**src/rtl/core_seq_ctrl.sv**
```systemverilog
// ============================================================================
// core_seq_ctrl
// ----------------------------------------------------------------------------
// Multi-cycle sequencer for the RV32I datapath (decode -> regfile -> alu).
// It fetches one instruction at a time over a req/ack instruction-memory port
// and holds the word stable in 'inst' for decode. It pulses the regfile write
// enable once per instruction and advances the PC, either sequentially or to a
// taken branch target.
//
// State flow: IDLE -> FETCH -> DECODE -> EXEC -> WB -> FETCH ...
// HALT is terminal and can only be left through the reset input.
// With an ack in the first FETCH cycle, each instruction takes 4 cycles.
//
// Parameters
//   RESET_PC       PC value loaded on reset
//   FETCH_TIMEOUT  FETCH cycles allowed without imem_ack before error halt (>=2)
//
// Ports
//   clk         in   1   clock, rising edge
//   rest        in   1   reset, asynchronous, active-high
//   start       in   1   begin execution; only looked at in IDLE
//   imem_req    out  1   instruction fetch request (high throughout FETCH)
//   imem_addr   out  32  fetch address, always equal to pc
//   imem_ack    in   1   fetch complete; imem_rdata valid in the same cycle
//   imem_rdata  in   32  fetched instruction word
//   inst        out  32  latched instruction presented to decode
//   br_taken    in   1   branch decision from alu/branch unit, valid in EXEC
//   br_target   in   32  next PC when br_taken, valid in EXEC
//   rf_we       out  1   regfile write enable, single-cycle pulse in WB
//   pc          out  32  current PC
//   busy        out  1   high in every state except IDLE and HALT
//   halted      out  1   high in HALT
//   err         out  1   sticky: fetch timeout or misaligned branch target
//
// Optional feature (macro CTRL_PERF_CNT_EN)
//   When defined, two extra outputs appear:
//     cycle_cnt    [31:0]  increments on every cycle with busy=1
//     instret_cnt  [31:0]  increments on every WB cycle
//   Both clear on reset, wrap at 2^32 and hold still in IDLE/HALT.
//   When undefined, the ports and counters are absent and nothing else
//   changes.
// ============================================================================
module core_seq_ctrl #(
    parameter logic [31:0] RESET_PC      = 32'h0000_0000,
    parameter int          FETCH_TIMEOUT = 16
) (
    input  logic        clk,
    input  logic        rest,
    input  logic        start,
    output logic        imem_req,
    output logic [31:0] imem_addr,
    input  logic        imem_ack,
    input  logic [31:0] imem_rdata,
    output logic [31:0] inst,
    input  logic        br_taken,
    input  logic [31:0] br_target,
    output logic        rf_we,
    output logic [31:0] pc,
    output logic        busy,
    output logic        halted,
    output logic        err
`ifdef CTRL_PERF_CNT_EN
    ,
    output logic [31:0] cycle_cnt,
    output logic [31:0] instret_cnt
`endif
);

    // Reset value of the instruction register is the canonical nop (addi x0,x0,0),
    // so decode never sees garbage before the first fetch completes.
    localparam logic [31:0] NOP_INST = 32'h0000_0013;

    localparam logic [6:0] OPC_SYSTEM = 7'b1110011;
    localparam logic [6:0] OPC_STORE  = 7'b0100011;
    localparam logic [6:0] OPC_BRANCH = 7'b1100011;

    // The counter only has to reach FETCH_TIMEOUT-1, so clog2 bits are enough.
    localparam int                CNT_W    = (FETCH_TIMEOUT > 2) ? $clog2(FETCH_TIMEOUT) : 1;
    localparam logic [CNT_W-1:0]  CNT_LAST = CNT_W'(FETCH_TIMEOUT - 1);

    typedef enum logic [2:0] {
        IDLE   = 3'd0,
        FETCH  = 3'd1,
        DECODE = 3'd2,
        EXEC   = 3'd3,
        WB     = 3'd4,
        HALT   = 3'd5
    } state_t;

    state_t           state;
    state_t           next_state;

    logic [CNT_W-1:0] cnt;
    logic             br_taken_q;
    logic [31:0]      br_target_q;

    // Load/update strobes produced by the next-state logic for the datapath registers.
    logic             inst_load;
    logic             cnt_clr;
    logic             cnt_inc;
    logic             err_set;
    logic             br_load;
    logic             pc_load;
    logic             writes_rd;

    // The PC drives the fetch address directly; it only changes in WB,
    // so the address stays stable for the whole FETCH phase.
    assign imem_addr = pc;

    // A write to the register file happens only when the instruction
    // produces a result and the destination is not x0.
    assign writes_rd = (inst[6:0] != OPC_STORE) &&
                       (inst[6:0] != OPC_BRANCH) &&
                       (inst[11:7] != 5'd0);

    // State register. Because reset is asynchronous, imem_req (decoded from
    // the state) drops as soon as reset asserts, even in the middle of a fetch.
    always_ff @(posedge clk or posedge rest) begin
        if (rest) begin
            state <= IDLE;
        end else begin
            state <= next_state;
        end
    end

    // Next-state and output decode. Every output and strobe gets its idle
    // value first, and each state then raises only what it needs.
    always_comb begin
        next_state = state;
        imem_req   = 1'b0;
        rf_we      = 1'b0;
        busy       = 1'b0;
        halted     = 1'b0;
        inst_load  = 1'b0;
        cnt_clr    = 1'b0;
        cnt_inc    = 1'b0;
        err_set    = 1'b0;
        br_load    = 1'b0;
        pc_load    = 1'b0;

        case (state)
            IDLE: begin
                if (start) begin
                    next_state = FETCH;
                end
            end

            // An ack always takes priority, including in the last allowed
            // cycle, so a slow but successful fetch is never flagged.
            FETCH: begin
                imem_req = 1'b1;
                busy     = 1'b1;
                if (imem_ack) begin
                    inst_load  = 1'b1;
                    cnt_clr    = 1'b1;
                    next_state = DECODE;
                end else if (cnt == CNT_LAST) begin
                    err_set    = 1'b1;
                    cnt_clr    = 1'b1;
                    next_state = HALT;
                end else begin
                    cnt_inc = 1'b1;
                end
            end

            DECODE: begin
                busy       = 1'b1;
                next_state = EXEC;
            end

            // ECALL/EBREAK is a clean stop, so it is checked before the branch
            // alignment test. It halts without an error and leaves the PC alone.
            EXEC: begin
                busy    = 1'b1;
                br_load = 1'b1;
                if (inst[6:0] == OPC_SYSTEM) begin
                    next_state = HALT;
                end else if (br_taken && (br_target[1:0] != 2'b00)) begin
                    err_set    = 1'b1;
                    next_state = HALT;
                end else begin
                    next_state = WB;
                end
            end

            WB: begin
                busy       = 1'b1;
                rf_we      = writes_rd;
                pc_load    = 1'b1;
                next_state = FETCH;
            end

            HALT: begin
                halted = 1'b1;
            end

            default: begin
                next_state = IDLE;
            end
        endcase
    end

    // Datapath registers: PC, instruction latch, timeout counter, captured
    // branch outcome and the sticky error flag. Outside the strobes above they
    // hold their value, which keeps pc and inst frozen in HALT.
    always_ff @(posedge clk or posedge rest) begin
        if (rest) begin
            pc          <= RESET_PC;
            inst        <= NOP_INST;
            cnt         <= '0;
            br_taken_q  <= 1'b0;
            br_target_q <= 32'h0000_0000;
            err         <= 1'b0;
        end else begin
            if (inst_load) begin
                inst <= imem_rdata;
            end
            if (cnt_clr) begin
                cnt <= '0;
            end else if (cnt_inc) begin
                cnt <= cnt + CNT_W'(1);
            end
            if (br_load) begin
                br_taken_q  <= br_taken;
                br_target_q <= br_target;
            end
            if (err_set) begin
                err <= 1'b1;
            end
            // The sequential step relies on natural 32-bit wrap, so 0xFFFF_FFFC goes to 0.
            if (pc_load) begin
                pc <= br_taken_q ? br_target_q : (pc + 32'd4);
            end
        end
    end

`ifdef CTRL_PERF_CNT_EN
    // Performance counters. Both key off the decoded state, so they stop
    // automatically in IDLE and HALT.
    always_ff @(posedge clk or posedge rest) begin
        if (rest) begin
            cycle_cnt   <= 32'h0000_0000;
            instret_cnt <= 32'h0000_0000;
        end else begin
            if (busy) begin
                cycle_cnt <= cycle_cnt + 32'd1;
            end
            if (state == WB) begin
                instret_cnt <= instret_cnt + 32'd1;
            end
        end
    end
`else
    // No performance counters in this build.
`endif

endmodule

```
**config.mk**
```make
export PLATFORM = asap7
export DESIGN_NAME = core_seq_ctrl
export DESIGN_NICKNAME = d
export VERILOG_FILES = /design/src/rtl/core_seq_ctrl.sv
export SDC_FILE = /design/constraint.sdc
export NUM_CORES = 1
export LEC_CHECK = 0
export ABC_AREA = 0
export BUFFER_PORTS_ARGS = -buffer_cell BUFx2_ASAP7_75t_R
export CELL_PAD_IN_SITES_DETAIL_PLACEMENT = 1
export CELL_PAD_IN_SITES_GLOBAL_PLACEMENT = 2
export CORE_MARGIN = 1.2
export CORE_UTILIZATION = 35
export CORNER = TC
export CTS_CLUSTER_DIAMETER = 20
export DETAILED_ROUTE_END_ITERATION = 16
export PLACE_DENSITY = 0.91
export SYNTH_ARGS = -nofsm -noshare
export SYNTH_HDL_FRONTEND = slang
export SYNTH_SLANG_ARGS = --single-unit
```
**constraint.sdc**
```tcl
# times in ps, capacitances in fF
create_clock -name clk -period 555 [get_ports clk]
set_clock_uncertainty 15 [all_clocks]
set_input_delay 27.75 -clock clk [delete_from_list [all_inputs] [get_ports clk]]
set_output_delay 27.75 -clock clk [all_outputs]
set_load 0.5 [all_outputs]
```
==> metrics.txt <==
status finished clean; Core Util, Final 49.5%; post-synthesis simple-gate area fraction 16.3%; CP startpoint kind register; Distinct cells, synth 32; RSZ-0062 raised after global routing no; top-area cell type share of the netlist area 48.1%; Core Area 231 µm²; ANT nets after route 0; Std-Cell Rows 56; worst ir drop on vdd 2.66 mV; vias in the first global route 6998; fin. max-slew vios 0; Adder-Cell Fraction of Synth Area 0%; total number of vias 7282; Final WS setup 134 ps; combinational share of power 53.0%; H-tree Lvls 3; first-pass GRT wire length 3590 µm; r2r setup slk 167 ps; 1st-iter DRT viols 180; IO buf count 169; Post-Synthesis Cells 595; PostCTS Resize Cnt 0; I/O pin count 170; DP Worst Slack 173 ps; switching share of power 37.0%; Die Ht 17.8 µm; main combinational cell family by area after synthesis compound AO/OA/AOI/OAI gates; P_leak 82.2 nW; sw power 455 µW; Non-Filler Instances 1131; CTS tree built; Routability Congestion 0.546; DIE AREA 316 µm²; grt ovf 0; wire per inst 2.02 µm; final worst path period share 75.9%; Internal Pwr Total 774 µW; vias per std cell 6.44; Setup TNS Final 0 ps; Tightest Pin Transition 211 ps; CP Capture Type primary output; CTS Buf Count 9; width of the die 17.8 µm; critical path required time 512 ps; Worst-Skew Late Latency 70 ps; Final Hold Fails 0; placed cells 917; CTS max path bufs 2; crit path kind register to primary output; CP arrival 379 ps; Seq/Total Area, Yosys 48.1%; post-DP HPWL 1450 µm; Inserted Diodes 0; Reg power frac 36.8%; YS warnings 1; Worst-path clk slew 33 ps; setup violators final 0; WL final 2280 µm; Initial Util 35.8%; most frequent cell after synthesis DFFASRHQNx1; compound-gate portion of the synthesized area 24.7%; max-cap violations 0; P&R area growth vs syn 38.5%; top post-synthesis cells by area DFFASRHQNx1 48%, OA21x2 9.5%, AO21x1 7.2%; GRT Total Usage 8.63%; pwr dens 10700 nW/µm²; CP Max Fanout 18; Clock power frac 10.1%; Post-synth top flop DFFASRHQNx1; fin crit period 421 ps; largest net degree at the start of global routing 69; Post-Syn Area 82.7 µm²; Yosys top cell by area DFFASRHQNx1; post-synthesis xor/xnor area fraction 0.194%; Avg Inst Size Synth 0.139 µm²; Residual DRC 0; Final nets 1083; Fmax achieved 2370 MHz; HP Class input port to async pin; drt first pass iters 4; asr flop ratio synth 100%; slew margin rel. 34.0%; Clock Sinks 105; synth cell count leaders 105 x DFFASRHQNx1, 81 x INVx1, 77 x OA21x2, 68 x AO21x1, 66 x BUFx2; Clock Tree Root BUFx4; share of cells above drive strength 1 48.5%; register bit count reported by yosys 105
[cell families (layout without fill, tap and decap cells)]
kind of cell,count (synthesis),in the layout
buffers and inverters,151,471
AOI/OAI and AO/OA,194,194
and+or+nand+nor,143,143
other,1,105
xor gates and xnor gates,1,1
DFF,105,105
[per-stage QoR]
| stage | hold slack, ps | instance area (µm²) | power, mW |
|---|---|---|---|
| finish | 4.53 | 114 | 1.23 |
| global route | 4.98 | 114 | 1.28 |
| CTS | -39.4 | 114 | 1.22 |
| detailed placement | 40.0 | 98.3 | 1.00 |
| global placement | 39.9 | 98.3 | 0.995 |
| floorplan | 23.4 | 87.2 | 0.882 |
[sequential cells by signal (all words and copies together), names as in the netlist]
| register | cells |
|---|---|
| br_target_q | 32 |
| br_taken_q | 1 |
| imem_addr | 32 |
| cnt | 4 |
| state | 3 |
| err | 1 |
| inst | 32 |
[layout by cell type (no fill, tap or decap), types with 7 or more instances in the layout]
master and instances:
OR5x1 7, AND2x2 8, OA21x2 77, BUFx2 367, BUFx4 9, OAI22x1 14
NOR2x1 11, AND3x1 9, NAND2x1 48, AO21x1 68, OAI21x1 7, DFFASRHQNx1 105
OR3x1 20, OR2x2 7, AND5x1 7, INVx1 80, OA211x2 7, TIEHIx1 105
OR4x1 16
[routing by layer]
layer	track usage [%]	wire [µm]	up-vias
M7	0	0	-
M6	0	0	0
M5	2.28	75	0
M4	3.97	256	82
M3	17.9	1130	439
M2	18.0	821	4030
M1	-	-	2731
[critical path: stages (launching register included)]
cell and delay (ps):
DFFASRHQNx1 88, NAND2x1 41, NOR2x1 80, OA211x2 76
BUFx2 22
[path summary, 6_finish.rpt]
| path | start | endpoint | depth (start not counted) |
|---|---|---|---|
| hold / removal | rest | br_target_q[0]$_DFFE_PP0P_ | 3 |
| hold reg to reg | cnt[2]$_DFFE_PP0P_ | cnt[2]$_DFFE_PP0P_ | 1 |
| setup reg to reg | imem_addr[3]$_DFFE_PP0P_ | imem_addr[31]$_DFFE_PP0P_ | 5 |
| setup / recovery | state[1]$_DFFE_PP0P_ | rf_we | 4 |
| min in group clk | imem_rdata[21] | inst[21]$_DFFE_PP0P_ | 5 |
| max in group asynchronous | rest | imem_addr[12]$_DFFE_PP0P_ | 4 |
[power groups by stage]
stage	clock network [mW]	logic (mW)	registers, mW
after detailed placement	0	0.542	0.459
after CTS	0.127	0.642	0.452
after floorplan	0	0.441	0.441
after global routing	0.133	0.687	0.460
after global placement	0	0.537	0.458
final	0.125	0.651	0.453
[layout make-up]
| type | instances | area, µm² |
|---|---|---|
| fill | 1710 | 117 |
| sequential | 105 | 39.8 |
| multi-input combinational | 338 | 34.1 |
| timing repair buffer | 374 | 27.5 |
| tie | 105 | 4.59 |
| inverter | 81 | 3.57 |
| tap | 112 | 3.27 |
| clock buffer | 9 | 0.919 |
| clock inverter | 7 | 0.773 |
[repair_timing]
item,CTS,global route
setup buffers,0,0
endpoints found under the hold margin,130,57
hold buffers,189,9
No activity file was read; power rests on OpenSTA's default activity.
